This run uses the ASAP7 PDK with modified .lib files. The gates' delay, capacitance and power values were changed, so the results differ from those of the original ASAP7. The other PDK files (.lef, .gds, wire RC) are unchanged.

**config.mk**
```make
export PLATFORM = asap7
export DESIGN_NAME = imm_chunker_flat
export DESIGN_NICKNAME = d
export VERILOG_FILES = /design/src/rtl/imm_chunker_if.sv /design/src/rtl/imm_chunker.sv /design/src/flat_wrapper.sv
export SDC_FILE = /design/constraint.sdc
export NUM_CORES = 1
export LEC_CHECK = 0
export BC_NLDM_LIB_FILES = /design/modified/asap7sc7p5t_AO_RVT_FF_nldm_211120.lib /design/modified/asap7sc7p5t_INVBUF_RVT_FF_nldm_220122.lib /design/modified/asap7sc7p5t_OA_RVT_FF_nldm_211120.lib /design/modified/asap7sc7p5t_SIMPLE_RVT_FF_nldm_211120.lib /design/modified/asap7sc7p5t_SEQ_RVT_FF_nldm_220123.lib
export BUFFER_PORTS_ARGS = -buffer_cell BUFx2_ASAP7_75t_R
export CAP_MARGIN = 20
export CORE_MARGIN = 0.75
export CORE_UTILIZATION = 55
export CORNER = BC
export DETAILED_ROUTE_END_ITERATION = 7
export MAX_ROUTING_LAYER = M5
export PLACE_DENSITY = 0.81
export REMOVE_ABC_BUFFERS = 1
export SLEW_MARGIN = 25
export SYNTH_ARGS = -nofsm -noshare
export SYNTH_HDL_FRONTEND = slang
export SYNTH_SLANG_ARGS = --single-unit
export TNS_END_PERCENT = 30
```
**constraint.sdc**
```tcl
# times in ps, capacitances in fF
create_clock -name clk -period 160 [get_ports clk]
set_input_delay 8 -clock clk [delete_from_list [all_inputs] [get_ports clk]]
set_output_delay 8 -clock clk [all_outputs]
set_load 5 [all_outputs]
```
**src/rtl/imm_chunker_if.sv**
```systemverilog
// Handshake bundle for imm_chunker: constant input side plus chunk output side.
// master = constant source / chunk consumer, slave = the encoder.
interface imm_chunker_if;
  logic       in_valid;
  logic       in_ready;
  logic [7:0] in_data;
  logic       out_valid;
  logic       out_ready;
  logic [2:0] out_chunk;
  logic       out_first;
  logic       out_last;
  logic [1:0] out_count;

  modport master (
    output in_valid, in_data, out_ready,
    input  in_ready, out_valid, out_chunk, out_first, out_last, out_count
  );

  modport slave (
    input  in_valid, in_data, out_ready,
    output in_ready, out_valid, out_chunk, out_first, out_last, out_count
  );
endinterface

```
**src/rtl/imm_chunker.sv**
```systemverilog
// Splits an 8-bit signed constant into the minimal MS-first sequence of 3-bit
// chunks that sign-extend-then-shift-append reconstructs.
module imm_chunker (
  input  logic        clk,
  input  logic        reset_n,
  imm_chunker_if.slave bus
);
  typedef enum logic {IDLE, EMIT} state_t;

  state_t     state, state_n;
  logic [8:0] x, x_n;
  logic [1:0] n, n_n;
  logic [1:0] idx, idx_n;
  logic [1:0] n_calc;
  logic [1:0] sel;
  logic       emit;
  logic       last;
  logic       in_fire;
  logic       out_fire;

  // -4..3 needs bits 7:2 all equal, -32..31 needs bits 7:5 all equal
  always_comb begin
    if (&bus.in_data[7:2] || ~|bus.in_data[7:2])
      n_calc = 2'd1;
    else if (&bus.in_data[7:5] || ~|bus.in_data[7:5])
      n_calc = 2'd2;
    else
      n_calc = 2'd3;
  end

  assign emit     = (state == EMIT);
  assign last     = emit && (idx == n - 2'd1);
  assign out_fire = emit && bus.out_ready;
  assign in_fire  = bus.in_valid && bus.in_ready;
  assign sel      = n - idx - 2'd1;

  assign bus.in_ready  = (state == IDLE) || (out_fire && last);
  assign bus.out_valid = emit;
  assign bus.out_first = emit && (idx == 2'd0);
  assign bus.out_last  = last;
  assign bus.out_count = n;

  always_comb begin
    case (sel)
      2'd2:    bus.out_chunk = x[8:6];
      2'd1:    bus.out_chunk = x[5:3];
      default: bus.out_chunk = x[2:0];
    endcase
  end

  always_comb begin
    state_n = state;
    x_n     = x;
    n_n     = n;
    idx_n   = idx;
    // a new capture overrides the return to IDLE on a last-chunk handshake
    if (in_fire) begin
      state_n = EMIT;
      x_n     = {bus.in_data[7], bus.in_data};
      n_n     = n_calc;
      idx_n   = 2'd0;
    end else if (out_fire) begin
      if (last) begin
        state_n = IDLE;
        idx_n   = 2'd0;
      end else begin
        idx_n   = idx + 2'd1;
      end
    end
  end

  always_ff @(posedge clk or negedge reset_n) begin
    if (!reset_n) begin
      state <= IDLE;
      x     <= '0;
      n     <= 2'd1;
      idx   <= '0;
    end else begin
      state <= state_n;
      x     <= x_n;
      n     <= n_n;
      idx   <= idx_n;
    end
  end
endmodule

```
**src/flat_wrapper.sv**
```systemverilog
// flat-port wrapper written by rule: the top's interface ports become plain ports
module imm_chunker_flat 
  (clk, reset_n, bus_in_valid, bus_in_data, bus_out_ready, bus_in_ready, bus_out_valid, bus_out_chunk, bus_out_first, bus_out_last, bus_out_count);
  imm_chunker_if bus_i ();
  input  logic clk;
  input  logic reset_n;
  input wire logic [$bits(bus_i.in_valid)-1:0] bus_in_valid;
  input wire logic [$bits(bus_i.in_data)-1:0] bus_in_data;
  input wire logic [$bits(bus_i.out_ready)-1:0] bus_out_ready;
  output wire logic [$bits(bus_i.in_ready)-1:0] bus_in_ready;
  output wire logic [$bits(bus_i.out_valid)-1:0] bus_out_valid;
  output wire logic [$bits(bus_i.out_chunk)-1:0] bus_out_chunk;
  output wire logic [$bits(bus_i.out_first)-1:0] bus_out_first;
  output wire logic [$bits(bus_i.out_last)-1:0] bus_out_last;
  output wire logic [$bits(bus_i.out_count)-1:0] bus_out_count;
  assign bus_i.in_valid = bus_in_valid;
  assign bus_i.in_data = bus_in_data;
  assign bus_i.out_ready = bus_out_ready;
  assign bus_in_ready = bus_i.in_ready;
  assign bus_out_valid = bus_i.out_valid;
  assign bus_out_chunk = bus_i.out_chunk;
  assign bus_out_first = bus_i.out_first;
  assign bus_out_last = bus_i.out_last;
  assign bus_out_count = bus_i.out_count;
  imm_chunker u_core (.clk(clk), .reset_n(reset_n), .bus(bus_i));
endmodule
```
**asap7_excerpts/config.mk**
```make
# From asap7/config.mk (excerpt)
# The design's config.mk overrides what is set with ?=.
export DONT_USE_CELLS          = *x1p*_ASAP7* *xp*_ASAP7*
export DONT_USE_CELLS          += SDF* ICG*
export MIN_ROUTING_LAYER       ?= M2
export MIN_CLK_ROUTING_LAYER   ?= M4
export MAX_ROUTING_LAYER       ?= M7
```
**asap7_excerpts/tech.lef**
```lef
# From asap7/lef/asap7_tech_1x_201209.lef (excerpt)
LAYER M1
  TYPE ROUTING ;
  DIRECTION VERTICAL ;
  PITCH 0.036 ;
  WIDTH 0.018 ;
END M1
LAYER M2
  TYPE ROUTING ;
  DIRECTION HORIZONTAL ;
  WIDTH 0.018 ;
  PITCH 0.045 0.036 ;
END M2
LAYER M3
  TYPE ROUTING ;
  DIRECTION VERTICAL ;
  PITCH 0.036 ;
  WIDTH 0.018 ;
END M3
LAYER M4
  TYPE ROUTING ;
  DIRECTION HORIZONTAL ;
  PITCH 0.048 ;
  WIDTH 0.024 ;
END M4
LAYER M5
  TYPE ROUTING ;
  DIRECTION VERTICAL ;
  PITCH 0.048 ;
  WIDTH 0.024 ;
END M5
LAYER M6
  TYPE ROUTING ;
  DIRECTION HORIZONTAL ;
  PITCH 0.064 ;
  WIDTH 0.032 ;
END M6
LAYER M7
  TYPE ROUTING ;
  DIRECTION VERTICAL ;
  PITCH 0.064 ;
  WIDTH 0.032 ;
  TYPE ROUTING ;
  DIRECTION VERTICAL ;
END M7
# From asap7/lef/asap7sc7p5t_28_R_1x_220121a.lef (excerpt)
SITE asap7sc7p5t
  CLASS CORE ;
  SIZE 0.054 BY 0.270 ;
END asap7sc7p5t
```
**asap7_excerpts/setRC.tcl**
```tcl
# From asap7/setRC.tcl (excerpt)
# kohm/um and fF/um, for estimates until the routed wires are extracted.
set_layer_rc -layer M2 -resistance 4.62311E-02 -capacitance 1.84542E-01
set_layer_rc -layer M3 -resistance 3.63251E-02 -capacitance 1.53955E-01
set_layer_rc -layer M4 -resistance 2.03083E-02 -capacitance 1.89434E-01
set_layer_rc -layer M5 -resistance 1.93005E-02 -capacitance 1.71593E-01
set_layer_rc -layer M6 -resistance 1.18619E-02 -capacitance 1.76146E-01
set_layer_rc -layer M7 -resistance 1.25311E-02 -capacitance 1.47030E-01
set_wire_rc -signal -resistance 3.23151E-02 -capacitance 1.73323E-01
set_wire_rc -clock -resistance 5.13971E-02 -capacitance 1.44549E-01
```
**asap7_excerpts/modified/cells.lib**
```liberty
/* modified .lib (not the original values) */
/* Excerpt of the modified library that the flow read. It holds, for a selection of cell families,
   the type with the most total area after synthesis of run 1. It also covers part of the worst
   setup path after layout of run 1. Delay tables are given for some arcs of that path, cut to the
   rows and columns near its slews and loads. Of an arc's conditions, only those that set its delay
   on the path are kept. Further tables are examples, with their first few index points only. Units
   and nominal conditions, the same in each file, are given once. Other cells, attributes and tables
   are omitted. */
/* /design/modified/asap7sc7p5t_AO_RVT_FF_nldm_211120.lib (modified) */
library (asap7sc7p5t_AO_RVT_FF_nldm_211120) {
  delay_model : table_lookup;
  capacitive_load_unit (1,ff);
  leakage_power_unit : "1pW";
  time_unit : "1ps";
  voltage_unit : "1V";
  nom_voltage : 0.77;
  lu_table_template (delay_template_7x7_x1) {
    variable_1 : input_net_transition;
    variable_2 : total_output_net_capacitance;
  }
  power_lut_template (power_template_7x7_x1) {
    variable_1 : input_transition_time;
    variable_2 : total_output_net_capacitance;
  }
  cell (AO21x1_ASAP7_75t_R) {
    area : 0.08748;
    pin (Y) {
      direction : output;
      function : "(A1 * A2) + (B)";
      max_capacitance : 46.08;
      timing () {
        related_pin : "A2";
        timing_sense : positive_unate;
        timing_type : combinational;
        cell_fall (delay_template_7x7_x1) {
          index_1 ("5, 10, 20");
          index_2 ("1.44, 2.88");
          values ( \
            "10.9838, 13.6257", \
            "11.94, 14.5735", \
            "13.7784, 16.4345" \
          );
        }
      }
    }
    pin (A1) {
      direction : input;
      capacitance : 0.78741;
      rise_capacitance : 0.78741;
      fall_capacitance : 0.776728;
    }
    pin (A2) {
      direction : input;
      capacitance : 0.8054;
      rise_capacitance : 0.8054;
      fall_capacitance : 0.805181;
    }
    pin (B) {
      direction : input;
      capacitance : 0.805768;
      rise_capacitance : 0.796059;
      fall_capacitance : 0.805768;
    }
  }
  cell (AO21x2_ASAP7_75t_R) {
    area : 0.10206;
    leakage_power () {
      value : 148.584;
    }
    pin (Y) {
      direction : output;
      function : "(A1 * A2) + (B)";
      max_capacitance : 92.16;
      internal_power () {
        related_pin : "B";
        when : "(!A1 * !A2)";
        rise_power (power_template_7x7_x1) {
          index_1 ("5, 10");
          index_2 ("1.44, 2.88, 5.76");
          values ( \
            "0.162727, 0.170875, 0.179468", \
            "0.154483, 0.160746, 0.170519" \
          );
        }
      }
    }
    pin (A1) {
      direction : input;
      capacitance : 0.786936;
      rise_capacitance : 0.786936;
      fall_capacitance : 0.778392;
    }
    pin (A2) {
      direction : input;
      capacitance : 0.807159;
      rise_capacitance : 0.807062;
      fall_capacitance : 0.807159;
    }
    pin (B) {
      direction : input;
      capacitance : 0.80748;
      rise_capacitance : 0.798342;
      fall_capacitance : 0.80748;
    }
  }
}
/* /design/modified/asap7sc7p5t_INVBUF_RVT_FF_nldm_220122.lib (modified) */
library (asap7sc7p5t_INVBUF_RVT_FF_nldm_211120) {
  lu_table_template (delay_template_7x7_x1) {
    variable_1 : input_net_transition;
    variable_2 : total_output_net_capacitance;
  }
  cell (BUFx2_ASAP7_75t_R) {
    area : 0.0729;
    leakage_power () {
      value : 66.1037;
    }
    pin (Y) {
      direction : output;
      function : "A";
      max_capacitance : 92.16;
      timing () {
        related_pin : "A";
        timing_sense : positive_unate;
        timing_type : combinational;
        cell_rise (delay_template_7x7_x1) {
          index_1 ("10, 20, 40");
          index_2 ("2.88, 5.76");
          values ( \
            "15.5142, 19.3305", \
            "18.0422, 21.8489", \
            "21.5611, 25.3804" \
          );
        }
      }
    }
    pin (A) {
      direction : input;
      capacitance : 0.669369;
      rise_capacitance : 0.669369;
      fall_capacitance : 0.668979;
    }
  }
  cell (INVx1_ASAP7_75t_R) {
    area : 0.04374;
    leakage_power () {
      value : 31.3116;
    }
    pin (Y) {
      direction : output;
      function : "!A";
      max_capacitance : 46.08;
      timing () {
        related_pin : "A";
        timing_sense : negative_unate;
        timing_type : combinational;
        cell_rise (delay_template_7x7_x1) {
          index_1 ("5, 10, 20");
          index_2 ("0.72, 1.44, 2.88");
          values ( \
            "5.35398, 7.38976, 11.3761", \
            "6.87759, 9.12331, 13.0917", \
            "9.03379, 12.0168, 16.7173" \
          );
        }
      }
    }
    pin (A) {
      direction : input;
      capacitance : 0.923017;
      rise_capacitance : 0.922965;
      fall_capacitance : 0.923017;
    }
  }
}
/* /design/modified/asap7sc7p5t_OA_RVT_FF_nldm_211120.lib (modified) */
library (asap7sc7p5t_OA_RVT_FF_nldm_211120) {
  lu_table_template (delay_template_7x7_x1) {
    variable_1 : input_net_transition;
    variable_2 : total_output_net_capacitance;
  }
  cell (OA211x2_ASAP7_75t_R) {
    area : 0.11664;
    leakage_power () {
      value : 146.127;
    }
    pin (Y) {
      direction : output;
      function : "(A1 * B * C) + (A2 * B * C)";
      max_capacitance : 92.16;
      timing () {
        related_pin : "A1";
        timing_sense : positive_unate;
        timing_type : combinational;
        cell_rise (delay_template_7x7_x1) {
          index_1 ("5, 10, 20");
          index_2 ("1.44, 2.88, 5.76");
          values ( \
            "13.5513, 15.5704, 18.9053", \
            "14.5451, 16.4972, 19.8482", \
            "16.4585, 18.458, 21.7963" \
          );
        }
      }
    }
    pin (A1) {
      direction : input;
      capacitance : 0.817161;
      rise_capacitance : 0.810325;
      fall_capacitance : 0.817161;
    }
    pin (A2) {
      direction : input;
      capacitance : 0.861333;
      rise_capacitance : 0.860801;
      fall_capacitance : 0.861333;
    }
    pin (B) {
      direction : input;
      capacitance : 0.659896;
      rise_capacitance : 0.659896;
      fall_capacitance : 0.649739;
    }
    pin (C) {
      direction : input;
      capacitance : 0.675364;
      rise_capacitance : 0.675364;
      fall_capacitance : 0.663104;
    }
  }
}
/* /design/modified/asap7sc7p5t_SIMPLE_RVT_FF_nldm_211120.lib (modified) */
library (asap7sc7p5t_SIMPLE_RVT_FF_nldm_250407) {
  lu_table_template (delay_template_7x7) {
    variable_1 : input_net_transition;
    variable_2 : total_output_net_capacitance;
  }
  power_lut_template (power_template_7x7) {
    variable_1 : input_transition_time;
    variable_2 : total_output_net_capacitance;
  }
  cell (AND4x1_ASAP7_75t_R) {
    area : 0.10206;
    cell_leakage_power : 57.8065;
    leakage_power () {
      value : 57.8065;
    }
    pin (Y) {
      direction : output;
      function : "(A * B * C * D)";
      max_capacitance : 46.08;
      timing () {
        related_pin : "A";
        timing_sense : positive_unate;
        timing_type : combinational;
        cell_rise (delay_template_7x7) {
          index_1 ("5, 10");
          index_2 ("0.72, 1.44");
          values ( \
            "11.4206, 13.1518", \
            "12.1151, 13.8455" \
          );
        }
      }
      internal_power () {
        related_pin : "D";
        rise_power (power_template_7x7) {
          index_1 ("5, 10, 20");
          index_2 ("0.72, 1.44, 2.88");
          values ( \
            "0.318964, 0.325006, 0.334975", \
            "0.310766, 0.316692, 0.326259", \
            "0.302069, 0.307187, 0.315873" \
          );
        }
      }
    }
    pin (A) {
      direction : input;
      capacitance : 0.782532;
      rise_capacitance : 0.781102;
      fall_capacitance : 0.782532;
    }
    pin (B) {
      direction : input;
      capacitance : 0.730492;
      rise_capacitance : 0.730492;
      fall_capacitance : 0.717946;
    }
    pin (C) {
      direction : input;
      capacitance : 0.728412;
      rise_capacitance : 0.728412;
      fall_capacitance : 0.714752;
    }
    pin (D) {
      direction : input;
      capacitance : 0.749767;
      rise_capacitance : 0.749767;
      fall_capacitance : 0.735239;
    }
  }
  cell (NAND2x1_ASAP7_75t_R) {
    area : 0.08748;
    cell_leakage_power : 55.4973;
    leakage_power () {
      value : 55.4973;
    }
    pin (Y) {
      direction : output;
      function : "(!A) + (!B)";
      max_capacitance : 46.08;
      timing () {
        related_pin : "B";
        timing_sense : negative_unate;
        timing_type : combinational;
        cell_rise (delay_template_7x7) {
          index_1 ("10, 20, 40");
          index_2 ("0.72, 1.44, 2.88");
          values ( \
            "7.02348, 8.92475, 12.5012", \
            "9.04158, 11.556, 15.5383", \
            "11.9967, 15.291, 20.519" \
          );
        }
      }
    }
    pin (A) {
      direction : input;
      capacitance : 1.38109;
      rise_capacitance : 1.38109;
      fall_capacitance : 1.338;
    }
    pin (B) {
      direction : input;
      capacitance : 1.3831;
      rise_capacitance : 1.38104;
      fall_capacitance : 1.3831;
    }
  }
  cell (NOR2x1_ASAP7_75t_R) {
    area : 0.08748;
    cell_leakage_power : 59.6348;
    leakage_power () {
      value : 59.6348;
    }
    pin (Y) {
      direction : output;
      function : "(!A * !B)";
      max_capacitance : 46.08;
      timing () {
        related_pin : "A";
        timing_sense : negative_unate;
        timing_type : combinational;
        cell_rise (delay_template_7x7) {
          index_1 ("5, 10");
          index_2 ("0.72, 1.44, 2.88");
          values ( \
            "6.52121, 8.33682, 11.8879", \
            "7.69256, 9.56612, 13.135" \
          );
        }
      }
    }
    pin (A) {
      direction : input;
      capacitance : 1.62327;
      rise_capacitance : 1.5686;
      fall_capacitance : 1.62327;
    }
    pin (B) {
      direction : input;
      capacitance : 1.64524;
      rise_capacitance : 1.64524;
      fall_capacitance : 1.64232;
    }
  }
  cell (OR3x1_ASAP7_75t_R) {
    area : 0.08748;
    cell_leakage_power : 67.7102;
    leakage_power () {
      value : 67.7102;
    }
    pin (Y) {
      direction : output;
      function : "(A) + (B) + (C)";
      max_capacitance : 46.08;
      timing () {
        related_pin : "C";
        timing_sense : positive_unate;
        timing_type : combinational;
        cell_fall (delay_template_7x7) {
          index_1 ("20, 40");
          index_2 ("1.44, 2.88");
          values ( \
            "15.9293, 18.6558", \
            "17.6159, 20.4212" \
          );
        }
      }
    }
    pin (A) {
      direction : input;
      capacitance : 0.947858;
      rise_capacitance : 0.947858;
      fall_capacitance : 0.946077;
    }
    pin (B) {
      direction : input;
      capacitance : 0.889121;
      rise_capacitance : 0.872117;
      fall_capacitance : 0.889121;
    }
    pin (C) {
      direction : input;
      capacitance : 0.937089;
      rise_capacitance : 0.918086;
      fall_capacitance : 0.937089;
    }
  }
  cell (TIEHIx1_ASAP7_75t_R) {
    area : 0.04374;
    cell_leakage_power : 0.847549;
    leakage_power () {
      value : 0.847549;
    }
    pin (H) {
      direction : output;
      function : "1";
    }
  }
  cell (XNOR2x1_ASAP7_75t_R) {
    area : 0.17496;
    cell_leakage_power : 95.8529;
    leakage_power () {
      value : 95.8529;
    }
    pin (Y) {
      direction : output;
      function : "(A * B) + (!A * !B)";
      max_capacitance : 46.08;
    }
    pin (A) {
      direction : input;
      capacitance : 1.88297;
      rise_capacitance : 1.83297;
      fall_capacitance : 1.88297;
    }
    pin (B) {
      direction : input;
      capacitance : 1.90315;
      rise_capacitance : 1.88714;
      fall_capacitance : 1.90315;
    }
  }
  cell (XOR2x2_ASAP7_75t_R) {
    area : 0.16038;
    pin (Y) {
      direction : output;
      function : "(A * !B) + (!A * B)";
      max_capacitance : 92.16;
      timing () {
        related_pin : "A";
        timing_sense : positive_unate;
        timing_type : combinational;
        when : "!B";
        cell_fall (delay_template_7x7) {
          index_1 ("10, 20, 40");
          index_2 ("5.76, 11.52, 23.04");
          values ( \
            "25.4695, 32.3966, 45.2822", \
            "28.4489, 35.3714, 48.2528", \
            "33.6551, 40.6025, 53.527" \
          );
        }
      }
    }
    pin (A) {
      direction : input;
      capacitance : 1.11533;
      rise_capacitance : 1.02897;
      fall_capacitance : 1.11533;
    }
    pin (B) {
      direction : input;
      capacitance : 1.21155;
      rise_capacitance : 1.21155;
      fall_capacitance : 1.20422;
    }
  }
}
/* /design/modified/asap7sc7p5t_SEQ_RVT_FF_nldm_220123.lib (modified) */
library (asap7sc7p5t_SEQ_RVT_FF_nldm_220123) {
  lu_table_template (delay_template_7x7) {
    variable_1 : input_net_transition;
    variable_2 : total_output_net_capacitance;
  }
  power_lut_template (passive_power_template_7x1) {
    variable_1 : input_transition_time;
  }
  cell (DFFASRHQNx1_ASAP7_75t_R) {
    area : 0.37908;
    leakage_power () {
      value : 118.216;
    }
    pin (QN) {
      direction : output;
      function : "IQN";
      max_capacitance : 46.08;
      timing () {
        related_pin : "CLK";
        timing_sense : non_unate;
        timing_type : rising_edge;
        cell_fall (delay_template_7x7) {
          index_1 ("10, 20");
          index_2 ("1.44, 2.88, 5.76");
          values ( \
            "23.5076, 27.0449, 32.4379", \
            "25.0734, 28.6155, 34.0088" \
          );
        }
      }
    }
    pin (CLK) {
      direction : input;
      capacitance : 0.679255;
      rise_capacitance : 0.679255;
      fall_capacitance : 0.678993;
      internal_power () {
        when : "(!D * !RESETN * !SETN * !QN)";
        rise_power (passive_power_template_7x1) {
          index_1 ("5, 10");
          values ( \
            "0.25422, 0.250542" \
          );
        }
      }
    }
    pin (D) {
      direction : input;
      capacitance : 0.841629;
      rise_capacitance : 0.841629;
      fall_capacitance : 0.83769;
    }
    pin (RESETN) {
      direction : input;
      capacitance : 1.08393;
      rise_capacitance : 1.08393;
      fall_capacitance : 1.08041;
    }
    pin (SETN) {
      direction : input;
      capacitance : 1.57202;
      rise_capacitance : 1.56885;
      fall_capacitance : 1.57202;
    }
    ff (IQN,IQNN) {
      clear : "!SETN";
      clocked_on : "CLK";
      next_state : "!D";
      preset : "!RESETN";
    }
  }
}
```
Results with the modified .lib:
**Word-level counts from Yosys, hierarchy flattened**

Index checks and enable logic that the tools add are counted.

- Output and inout port bits: 9
- Input port bits: 12
- Bits in registers: 13
- Word-level logic and storage cells: 39

- Add/subtract/negate cells: 4
- Reduce and logical (&&, ||, !) cells: 18
- Bitwise logic cells: 1
- Muxes and demuxes: 9
- Equal/unequal tests: 3

Operators by type and width:

| kind | number |
|---|---|
| two-way mux 2 bit | 4 |
| case mux 3 bit (2 select lines) | 1 |
| AND reduction 6 bit | 1 |
| OR reduction 6 bit | 1 |
| logical AND 1 bit | 5 |
| two-way mux 1 bit | 4 |
| nonzero test 2 bit | 2 |
| subtractor 2 x 1 -> 2 bit (second input constant) | 2 |
| logical OR 1 bit | 3 |
| AND reduction 3 bit | 1 |
| OR reduction 3 bit | 1 |
| adder 2 x 1 -> 2 bit (second input constant) | 1 |
| == test 2 x 1 -> 1 bit (second input constant) | 1 |
| == test 2 bit | 1 |
| == test 2 bit (second input constant) | 1 |
| logical NOT 1 bit | 2 |
| logical NOT 2 bit | 1 |
| AND reduction 2 bit | 1 |
| subtractor 2 bit | 1 |
| inverter 1 bit | 1 |

**Depth between registers and ports, before layout**

Gate-level depths: netlist of run 1.

- Depth in word-level cells: 8
- Gate-level depth with buffers: 6
- Gate-level depth less buffers: 4

**Worst setup path before layout of run 1**

No wires, ideal clock.

- Path type: flip-flop to flip-flop
- Start: register u_core.idx[1]
- End: register u_core.x[0]
- Clock period less this slack: 132.3 ps
- Data arrival time: 124.2 ps
- Required time: 151.9 ps
- Buffers on the path: 0
- Cell stages (with the launch flop): 5
- Setup slack: 27.7 ps
- Path through: DFFASRHQNx1 -> XOR2x2 -> OR4x2 -> NAND3x2 -> AO21x2

- Longest elaborated chain between the ends: 5

Ends and longest elaborated chain:

| item | line | RTL |
|---|---|---|
| start: declaration | imm_chunker.sv:13 | `logic [1:0] idx, idx_n;` |
| start signal: assignment | imm_chunker.sv:82 | `idx <= idx_n;` |
| == test 2 bit | imm_chunker.sv:32 | `assign last = emit && (idx == n - 2'd1);` |
| logical AND 1 bit | imm_chunker.sv:32 |  |
| logical AND 1 bit | imm_chunker.sv:37 | `assign bus.in_ready = (state == IDLE) \|\| (out_fire && last);` |
| logical OR 1 bit | imm_chunker.sv:37 |  |
| logical AND 1 bit | imm_chunker.sv:34 | `assign in_fire = bus.in_valid && bus.in_ready;` |
| end signal: assignment | imm_chunker.sv:80 | `x <= x_n;` |
| end: declaration | imm_chunker.sv:11 | `logic [8:0] x, x_n;` |

No other way between the ends.
A chain may end at the register's enable or synchronous reset.

**Worst setup path in the final report of run 1**

- Start: register u_core.n[1] (netlist: u_core.bus.out_count[1])
- End: output port bus_in_ready

- Longest elaborated chain between the ends: 5

Ends and longest elaborated chain:

| item | line | RTL |
|---|---|---|
| start: declaration | imm_chunker.sv:12 | `logic [1:0] n, n_n;` |
| start signal: assignment | imm_chunker.sv:81 | `n <= n_n;` |
| subtractor 2 x 1 -> 2 bit | imm_chunker.sv:32 |  |
| == test 2 bit | imm_chunker.sv:32 |  |
| logical AND 1 bit | imm_chunker.sv:32 |  |
| logical AND 1 bit | imm_chunker.sv:37 |  |
| logical OR 1 bit | imm_chunker.sv:37 |  |
| end: declaration | flat_wrapper.sv:10 | `output wire logic [$bits(bus_i.in_ready)-1:0] bus_in_ready;` |

No other way between the ends.

**The excerpt's cells in the synthesized netlist of run 1**

Instances and area:

| cell | number | area of all instances (sq um) |
|---|---|---|
| DFFASRHQNx1 | 13 | 4.928 |
| AND4x1 | 11 | 1.123 |
| AO21x2 | 8 | 0.816 |
| NAND2x1 | 8 | 0.700 |
| AO21x1 | 7 | 0.612 |
| OA211x2 | 5 | 0.583 |
| INVx1 | 13 | 0.569 |
| OR3x1 | 6 | 0.525 |
| BUFx2 | 5 | 0.364 |
| NOR2x1 | 4 | 0.350 |
| XNOR2x1 | 1 | 0.175 |
| XOR2x2 | 1 | 0.160 |
| TIEHIx1 | 1 | 0.044 |
| other types (14) | 29 | 3.237 |
| total | 112 | 14.186 |

**Slew, load and delay along the final worst setup path of run 1**

Loads are pin plus wire capacitance. Wire resistance can move a delay away from a plain table lookup.

- Path type: flip-flop to output port
- Clock arrival at the launching flip-flop: 29.3 ps

Arc by arc:

| cell | pins | edge in and out | wire delay to the input (ps) | slew at the input (ps) | fanout | load capacitance (fF) | cell delay (ps) |
|---|---|---|---|---|---|---|---|
| DFFASRHQNx1 | CLK -> QN | rise -> fall | 0.0 | 18.2 | 3 | 4.21 | 30.6 |
| XOR2x2 | A -> Y | fall -> fall | 0.4 | 19.7 | 7 | 6.73 | 29.1 |
| OR3x1 | C -> Y | fall -> fall | 0.7 | 21.4 | 2 | 1.55 | 16.2 |
| AO21x1 | A2 -> Y | fall -> fall | 0.1 | 8.4 | 2 | 2.51 | 13.5 |
| NAND2x1 | B -> Y | fall -> rise | 0.2 | 11.3 | 1 | 0.91 | 7.8 |
| BUFx2 | A -> Y | rise -> rise | 0.1 | 15.7 | 1 | 5.11 | 19.7 |

- Data arrival time: 148.0 ps
- Required time: 152.0 ps
- Setup slack: 4.0 ps

Results with the modified .lib:
==> metrics, run 1 <==
Setup violations, final=0; clk slew on worst S/H paths=19 ps; htree depth=1; leading area contributor after synthesis=DFFASRHQNx1; Worst Clk Skew=2.34 ps; Crit path buffers/inverters=1; required time of the critical path=152 ps; fill count=131; register area share after synthesis=34.7%; status=finished clean; Clock Power Share=8.4%; Mapped Area=14.2 um^2; Arr. time, crit path=148 ps; post-DP HPWL=210 um; Hold Fails Final Rpt=0; main area contributors after synthesis=DFFASRHQNx1 35%, AND4x1 7.9%, AO21x2 5.8%, NAND2x1 4.9%, AO21x1 4.3%; die height=6.58 um; Max Buffers Root-to-Sink=2; power density over the cells=57100 nW/um^2; Final Slew Violations=0; Max-slew headroom=77.3%; syn avg cell area=0.127 um^2; clk sinks=13; Std-Cell Rows=18; global-route wire length before repair=467 um; ANT cells=0; Post-DP Area=16.9 um^2; area of the die=43.3 um^2; CP endpoint kind=output port; M3 Use GR=17.5%; CP startpoint kind=flip-flop; DR DRC count=0; share of the synthesized area in the top cell type=34.7%; register share of total power=19.6%; fin area=18.5 um^2; Core Region=24.4 um^2; worst slew pin tran=72.6 ps; Port Buffer Count=20; total congestion overflow=0; max cap viols=0; Post-DRT Antenna Nets=0; Die W=6.58 um; largest net degree at the start of global routing=14; Initial Util=58.1%; P_int=0.000529 W; GPL Wtd Cong=0.564; maximum vdd drop=26000 uV; Nets=173; Routed WL=281 um; worst-skew pair later-pin latency=30 ps; WL/cell=1.43 um; IO Pins=21; synthesis-stage register bit count=13; M4 Use GR=1.80%; family with the most delay on the worst path=flip-flops; CP max-delay cell=DFFASRHQNx1; Comb pwr share=72.0%; vias per cell=6.20; Final min period=156 ps; DR vias=1215; overall global routing resource usage=10.9%; fraction of layout cells with a size suffix above 1=43.1%; Area growth, synth to finish=30.6%; fin crit share=97.5%; Leak=9.31 nW; Synth warnings=1; Sw Pwr=0.000530 W; fin util=75.9%; gr busiest metal=M2; Netlist cell types=27; cts bufs inserted=3; Switching Share=50.0%; clock root cell=BUFx2; WS Path Type=flip-flop to output port; f_max=6410 MHz; CTS tree=done; GR Util M2=18.8%; slowest stage delay, CP=31 ps; vias in the first global route=1100; initial DRC count=46; CP max FO=7; Hold Crit Class=primary input to asynchronous set/reset pin; cells after synthesis=112; crit path cell chain=XOR2x2 -> OR3x1 -> AO21x1 -> NAND2x1 -> BUFx2; DRT Pass-1 Iters=2
-- cell families (layout without fill, tap and decap cells) --
logic type | Yosys count | in the layout | synth area share [%]
compound gates | 32 | 32 | 23.9
xor+xnor | 2 | 2 | 2.36
buf+inv | 22 | 58 | 9.25
flops | 13 | 13 | 34.7
other cells | 1 | 13 | 0.308
simple gates | 42 | 42 | 29.4
-- Yosys cell counts --
| library cell | count |
|---|---|
| DFFASRHQNx1 | 13 |
| INVx1 | 13 |
| AND4x1 | 11 |
| AO21x2 | 8 |
| NAND2x1 | 8 |
| AO21x1 | 7 |
| OR3x1 | 6 |
| AND3x1 | 5 |
| BUFx2 | 5 |
| OA211x2 | 5 |
| AOI21x1 | 4 |
| NOR2x1 | 4 |
| AND2x2 | 3 |
| OA21x2 | 3 |
| AO32x1 | 2 |
| BUFx3 | 2 |
| OAI21x1 | 2 |
| OR4x2 | 2 |
| BUFx6f | 1 |
| INVx2 | 1 |
| NAND3x2 | 1 |
| NOR3x1 | 1 |
| OAI22x1 | 1 |
| OR2x2 | 1 |
| TIEHIx1 | 1 |
| XNOR2x1 | 1 |
| XOR2x2 | 1 |
-- final cells by class --
cell class                 instances  area (um^2)  share of cell area, %
clock buffer                       4        0.321                   1.73
inverter                          14        0.627                   3.38
multi-input combinational         76         7.90                   42.6
sequential                        13         4.93                   26.6
tap                               36         1.05                   5.66
tie                               13        0.569                   3.07
timing repair buffer              40         3.13                   16.9
-- routing by layer --
metal	up-vias	part of all wire (%)	wire [um]
M5	0	2.8	8
M6	0	0	0
M3	97	50	140
M4	12	11	31
M2	633	36	100
M7	-	0	0
M1	473	-	-
-- registers in the layout, indices dropped and copies added, names as in the netlist --
name	flops
u_core.x	8
u_core.idx	2
u_core.bus.out_count	2
u_core.bus.out_valid	1
-- worst paths after layout --
check / from / endpoint / slack (ps) / cells past startpoint
worst max-delay path: u_core.bus.out_count[1] / bus_in_ready / 4 / 5
worst min-delay path: reset_n / u_core.x[5] / 1 / 2
worst max register to register: u_core.bus.out_count[1] / u_core.x[5] / 13 / 5
worst min register to register: u_core.bus.out_valid / u_core.idx[0] / 41 / 2
max in group asynchronous: reset_n / u_core.bus.out_count[0] / 140 / 2
min in group clk: bus_out_ready / u_core.idx[0] / 2 / 2
-- timing repair --
action,CTS,global route
cloned,0,0
resized for setup,1,0
endpoints found under the hold margin,22,0
setup buffers,2,5
hold buffers,10,0
setup endpoints to repair,5,2
pin swaps,0,1
-- stage by stage --
stage | hold WS, ps | setup WS [ps] | std cells | total power, W | TNS (ps)
2_1_floorplan | -6.44 | 0.962 | 116 | 0.000771 | 0
3_3_place_gp | 22.4 | 19.7 | 175 | 0.000908 | 0
3_5_place_dp | 22.5 | 16.8 | 175 | 0.000913 | 0
4_1_cts | 1.60 | -2.69 | 191 | 0.00102 | -2.69
5_1_grt | 0.761 | -1.35 | 196 | 0.00110 | -1.35
6_report | 0.951 | 3.98 | 196 | 0.00106 | 0
-- power groups by stage --
stage / clock (W) / combinational, W / sequential [W]
detailed placement: 0 / 0.000691 / 0.000222
global placement: 0 / 0.000688 / 0.000220
finish: 0.0000893 / 0.000762 / 0.000207
CTS: 0.0000894 / 0.000723 / 0.000212
global route: 0.0000930 / 0.000792 / 0.000210
floorplan: 0 / 0.000530 / 0.000242
-- cell usage in the layout (no fill, tap or decap), types with 2 or more instances in the layout --
cell type and count:
DFFASRHQNx1 13, BUFx2 32, OA211x2 5, AND2x2 3, OA21x2 3, AND4x1 11, AO21x1 7, OAI21x1 2
NOR2x1 4, TIEHIx1 13, OR3x1 6, AND3x1 5, INVx1 13, BUFx3 10, NAND2x1 8, AO32x1 2
OR4x2 2, AOI21x1 4, AO21x2 8
Power figures use the tool's default switching activity.
==> run 2: changes to the inputs <==
- CELL_PAD_IN_SITES_DETAIL_PLACEMENT: unset -> 1
- CELL_PAD_IN_SITES_GLOBAL_PLACEMENT: unset -> 1
- CORE_UTILIZATION: 55 -> 43
- PLACE_DENSITY: 0.81 -> unset
- PLACE_DENSITY_LB_ADDON: unset -> 0.1
Results with the modified .lib:
==> run 2 against run 1 <==
Critical path depth did not move. Critical path type unchanged. Clock power grew 3.6%. Largest cell class unchanged. Count of clock-buffer cells in the layout unchanged. Design area grew 1.1%. Setup slack about the same. Global-route usage decreased by 0.26 points. Wire length is 14% higher. Total power down 0.59%.
==> metrics, run 2 (same netlist as run 1, synthesis figures left out) <==
ANT cells=0 (unchanged); Worst Setup SP=u_core.idx[1]; DR DRC count=0 (unchanged); Post-DP Area=17.1 um^2 (+1.7%); CP startpoint kind=flip-flop; worst slew pin tran=52.5 ps (-20.2 ps); initial DRC count=18 (-61%); worst-skew pair later-pin latency=30 ps (about the same); fill count=261 (+99%); htree depth=1 (unchanged); clk sinks=13 (unchanged); Arr. time, crit path=148 ps (about the same); area of the die=52.5 um^2 (+21%); post-DP HPWL=242 um (+15%); CP max FO=6 (-1); WL/cell=1.58 um (+10%); Setup violations, final=0 (unchanged); Reg-to-Reg Start=u_core.idx[1]; most frequent cells in the layout=31 x BUFx2, 13 x INVx1, 13 x DFFASRHQNx1, 13 x TIEHIx1; required time of the critical path=152 ps (about the same); max cap viols=0 (unchanged); setup slack, reg-to-reg=23 ps (+9 ps); Final Slew Violations=0 (unchanged); DR vias=1166 (-4.0%); Area growth, synth to finish=32.1%; fin crit share=97.5% (about the same); total power=0.00105 W (-0.59%); total congestion overflow=0 (unchanged); number of flip-flops in the largest register=8 (unchanged); Max Buffers Root-to-Sink=2 (unchanged); RSZ-0062 raised after global routing=true; fin util=57.7% (-18 points); die height=7.24 um (+10%); maximum vdd drop=24900 uV (-4.3%); Routed WL=319 um (+14%); global-route wire length before repair=527 um (+13%); CTS tree=done; fraction of layout cells with a size suffix above 1=43.8% (+0.62 points); CP endpoint kind=output port; Post-DRT Antenna Nets=0 (unchanged); commonest non-fill, non-tap cell in the layout=BUFx2; power density over the cells=56200 nW/um^2 (-1.7%); vias per cell=5.77 (-6.9%); GPL Wtd Cong=0.538 (-4.7%); Max-slew headroom=83.6% (+6.3 points); Most flops, register=u_core.x; f_max=6410 MHz (about the same); r2r worst-path depth=4 (-1); RR Endpoint=u_core.x[4]; largest net degree at the start of global routing=16 (+2); status=finished clean; Hold Crit Class=primary input to flip-flop; Critical Path End=bus_in_ready; Worst Clk Skew=2.29 ps (-0.0495 ps); DRT Pass-1 Iters=2 (unchanged); Core Region=32.5 um^2 (+33%); Hold Fails Final Rpt=0 (unchanged); IO Pins=21 (unchanged); overall global routing resource usage=10.6% (-0.26 points); Die W=7.24 um (+10%); cts bufs inserted=3 (unchanged); Initial Util=43.7% (-14 points); Leak=9.48 nW (+1.9%); Min Hold Slack=2.55 ps (+1.60 ps); WS Path Type=flip-flop to output port; clk slew on worst S/H paths=20 ps (about the same); Std-Cell Rows=21 (+3); vias in the first global route=1196 (+8.7%); clock root cell=BUFx2; Nets=173 (unchanged); fin area=18.7 um^2 (+1.1%); Final min period=156 ps (+0.0362 ps); Port Buffer Count=20 (unchanged)
## run 2: cell count changes in the layout (fill, tap and decap cells not counted)
cell    delta
BUFx2      -1
AO21x2     +1
BUFx3      +1
AO21x1     -1
## run 2: worst min-delay path by stage
| stage | start | depth (start not counted) | endpoint | slack (ps) |
|---|---|---|---|---|
| global route | bus_out_ready | 2 | u_core.idx[0] | 0.5 |
| finish | bus_out_ready | 2 | u_core.idx[0] | 3 |
| detailed placement | reset_n | 1 | u_core.idx[1] | 23 |
| global placement | reset_n | 1 | u_core.idx[1] | 23 |
| floorplan | reset_n | 0 | u_core.bus.out_count[0] | -6 |
| CTS | bus_out_ready | 2 | u_core.idx[0] | 2 |
## run 2: per-layer routing
layer,GRT usage [%],routed length (um),up-vias
M1,-,-,474
M5,2.52,9,0
M2,16.3,121,636
M7,-,0,-
M6,-,0,0
M3,18.4,169,45
M4,2.21,20,11
## run 2: worst max-delay path, stage by stage, from the launching register on
cell	delay, ps
DFFASRHQNx1	34
XOR2x2	29
OR3x1	16
AO21x2	14
NAND2x1	7
BUFx3	17
## run 2: layout make-up
class                      instances  area (um^2)  share of cell area, %
clock buffer                       4        0.321                   1.71
sequential                        13         4.93                   26.3
tap                               42         1.22                   6.54
timing repair buffer              40         3.15                   16.8
tie                               13        0.569                   3.04
inverter                          14        0.627                   3.35
multi-input combinational         76         7.92                   42.3
## run 2: timing repair
action / in CTS / in global routing
gates resized for setup: 1 / 4
pin swaps: 1 / 2
setup buffers: 4 / 1
setup endpoints to repair: 5 / 5
endpoints found under the hold margin: 22 / 0
hold buffers: 10 / 0
## run 2: stage by stage
stage          setup slack (ps)  TNS [ps]  instances
6_report                   3.95         0        202
2_1_floorplan             0.962         0        116
3_5_place_dp               21.7         0        183
3_3_place_gp               23.4         0        183
4_1_cts                  0.0346         0        201
5_1_grt                   -1.27     -1.27        202
## run 2: power breakdown
part / leakage (nW) / switching (W) / internal, W
combinational: 8.39 / 0.000423 / 0.000330
clock: 0.157 / 0.0000499 / 0.0000426
sequential: 0.943 / 0.0000588 / 0.000147
total: 9.48 / 0.000532 / 0.000520
==> run 3: changes to the inputs <==
- CORE_UTILIZATION: 43 -> 46
- clock period: 160 -> 184 ps (I/O delays scaled with it)
Results with the modified .lib:
==> run 3 against run 2 <==
Utilization grew 2.4 points. Setup slack gained 8.8 ps. Critical path depth is the same. Sequential power shrank 9%. Largest power group unchanged. Wire length shrank 6.9%. First-iteration DRC count shrank 5.6%.
==> metrics, run 3 (same netlist as run 1, synthesis figures left out) <==
Die W=7.05 um (-2.6%); Nets=165 (-4.6%); status=finished clean; Most flops, register=u_core.x; f_max=5840 MHz; DR vias=1175 (+0.77%); ANT cells=0 (unchanged); most frequent cells in the layout=33 x BUFx2, 13 x INVx1, 13 x DFFASRHQNx1, 13 x TIEHIx1, 11 x AND4x1; initial DRC count=17 (-1); slowest stage delay, CP=39 ps (+5 ps); CP max-delay cell=DFFASRHQNx1; maximum vdd drop=21800 uV (-12%); Area growth, synth to finish=26.0%; Setup WS pre-CTS=34.1 ps (+12.5 ps); fin crit share=93.1%; worst slew pin tran=73.6 ps (+21.1 ps); vias in the first global route=1102 (-7.9%); family with the most delay on the worst path=buffers and inverters; Hold Fails Final Rpt=0 (unchanged); Final min period=171 ps; vias per cell=6.12 (+6.0%); r2r worst-path depth=4 (unchanged); M2 WL=121 um (unchanged); Initial Util=47.7% (+4.0 points); DRT Pass-1 Iters=2 (unchanged); Max-slew headroom=77.0% (-6.6 points); Min Hold Slack=2.85 ps (+0.297 ps); area of the die=49.7 um^2 (-5.2%); worst-skew pair later-pin latency=30 ps (about the same); die height=7.05 um (-2.6%); Arr. time, crit path=162 ps (+14 ps); crit path cell chain=INVx1 -> OA211x2 -> OR3x1 -> OA21x2 -> BUFx2; cts bufs inserted=3 (unchanged); setup slack, reg-to-reg=30 ps (+7 ps); WL/cell=1.55 um (-2.0%); RR Endpoint=u_core.x[4]; Total Neg Setup Slack=0 ps (unchanged); fraction of layout cells with a size suffix above 1=40.1% (-3.6 points); Crit path buffers/inverters=2 (+1); commonest non-fill, non-tap cell in the layout=BUFx2; clk sinks=13 (unchanged); Hold Crit Class=primary input to asynchronous set/reset pin; global-route wire length before repair=490 um (-7.0%); post-DP HPWL=229 um (-5.3%); fin worst setup slack=12.7 ps (+8.80 ps); number of flip-flops in the largest register=8 (unchanged); Leak=8.63 nW (-9.0%); CTS tree=done; CTS-repair resized insts=0 (-1); GPL Wtd Cong=0.532 (-0.99%); clk slew on worst S/H paths=19 ps (about the same); overall global routing resource usage=10.2% (-0.49 points); Setup violations, final=0 (unchanged); required time of the critical path=175 ps (+23 ps); Worst Clk Skew=2.10 ps (-0.193 ps); Post-DRT Antenna Nets=0 (unchanged); Final Slew Violations=0 (unchanged); IO Pins=21 (unchanged); CP endpoint kind=output port; Routed WL=297 um (-6.9%); largest net degree at the start of global routing=16 (unchanged); Routed M3 length=143 um (-15%); Max Buffers Root-to-Sink=2 (unchanged); CP startpoint kind=flip-flop; fill count=249 (-4.6%); Port Buffer Count=20 (unchanged); wire length on M4=22 um (+10%); Std-Cell Rows=20 (-4.8%); CP max FO=8 (+2); DR DRC count=0 (unchanged); Reg-to-Reg Start=u_core.idx[1]; WS Path Type=flip-flop to output port; htree depth=1 (unchanged); clock root cell=BUFx2; total congestion overflow=0 (unchanged); power density over the cells=48700 nW/um^2 (-13%); Core Region=29.7 um^2 (-8.4%); max cap viols=0 (unchanged); RSZ-0062 raised after global routing=false
==> run 3: power by group <==
part,total [W],internal [W],switching [W]
clock,0.0000780,0.0000370,0.0000410
sequential,0.000188,0.000128,0.0000594
combinational,0.000604,0.000254,0.000350
total,0.000870,0.000419,0.000450
==> run 3: per-layer routing <==
layer | share of wire [%] | track usage (%) | up-vias
M1 | - | - | 458
M2 | 41 | 17.6 | 643
M3 | 48 | 15.4 | 63
M4 | 7.4 | 1.85 | 11
M5 | 3.4 | 3.22 | 0
M6 | 0 | - | 0
M7 | 0 | - | -
==> run 3: area by class of cell <==
type	instances	area (um^2)	share of cell area, %
multi-input combinational	76	7.90	44.2
tap	40	1.17	6.53
timing repair buffer	32	2.36	13.2
sequential	13	4.93	27.6
clock buffer	4	0.321	1.79
inverter	14	0.627	3.51
tie	13	0.569	3.18
==> run 3: through the flow <==
| stage | total power [W] | cells | cell area [um^2] | util [%] |
|---|---|---|---|---|
| after floorplan | 0.000671 | 116 | 14.0 | - |
| after global placement | 0.000784 | 178 | 16.8 | 56.6 |
| after detailed placement | 0.000790 | 178 | 16.8 | 56.6 |
| after CTS | 0.000873 | 192 | 17.9 | 60.1 |
| after global routing | 0.000904 | 192 | 17.9 | 60.1 |
| final | 0.000870 | 192 | 17.9 | 60.1 |
==> run 3: worst max-delay path by stage <==
| stage | depth (start not counted) | to | from |
|---|---|---|---|
| 2_1_floorplan | 4 | u_core.x[0] | u_core.bus.out_count[0] |
| 3_3_place_gp | 4 | u_core.x[4] | u_core.bus.out_count[0] |
| 3_5_place_dp | 4 | u_core.x[4] | u_core.idx[1] |
| 4_1_cts | 5 | bus_out_chunk[0] | u_core.bus.out_count[0] |
| 5_1_grt | 5 | bus_out_chunk[0] | u_core.bus.out_count[0] |
| 6_report | 5 | bus_out_chunk[0] | u_core.bus.out_count[0] |
==> run 3: timing repair <==
action,4_1_cts,5_1_grt
endpoints found under the setup margin,0,0
hold buffers,10,0
setup buffers,0,0
hold endpoints to repair,22,0
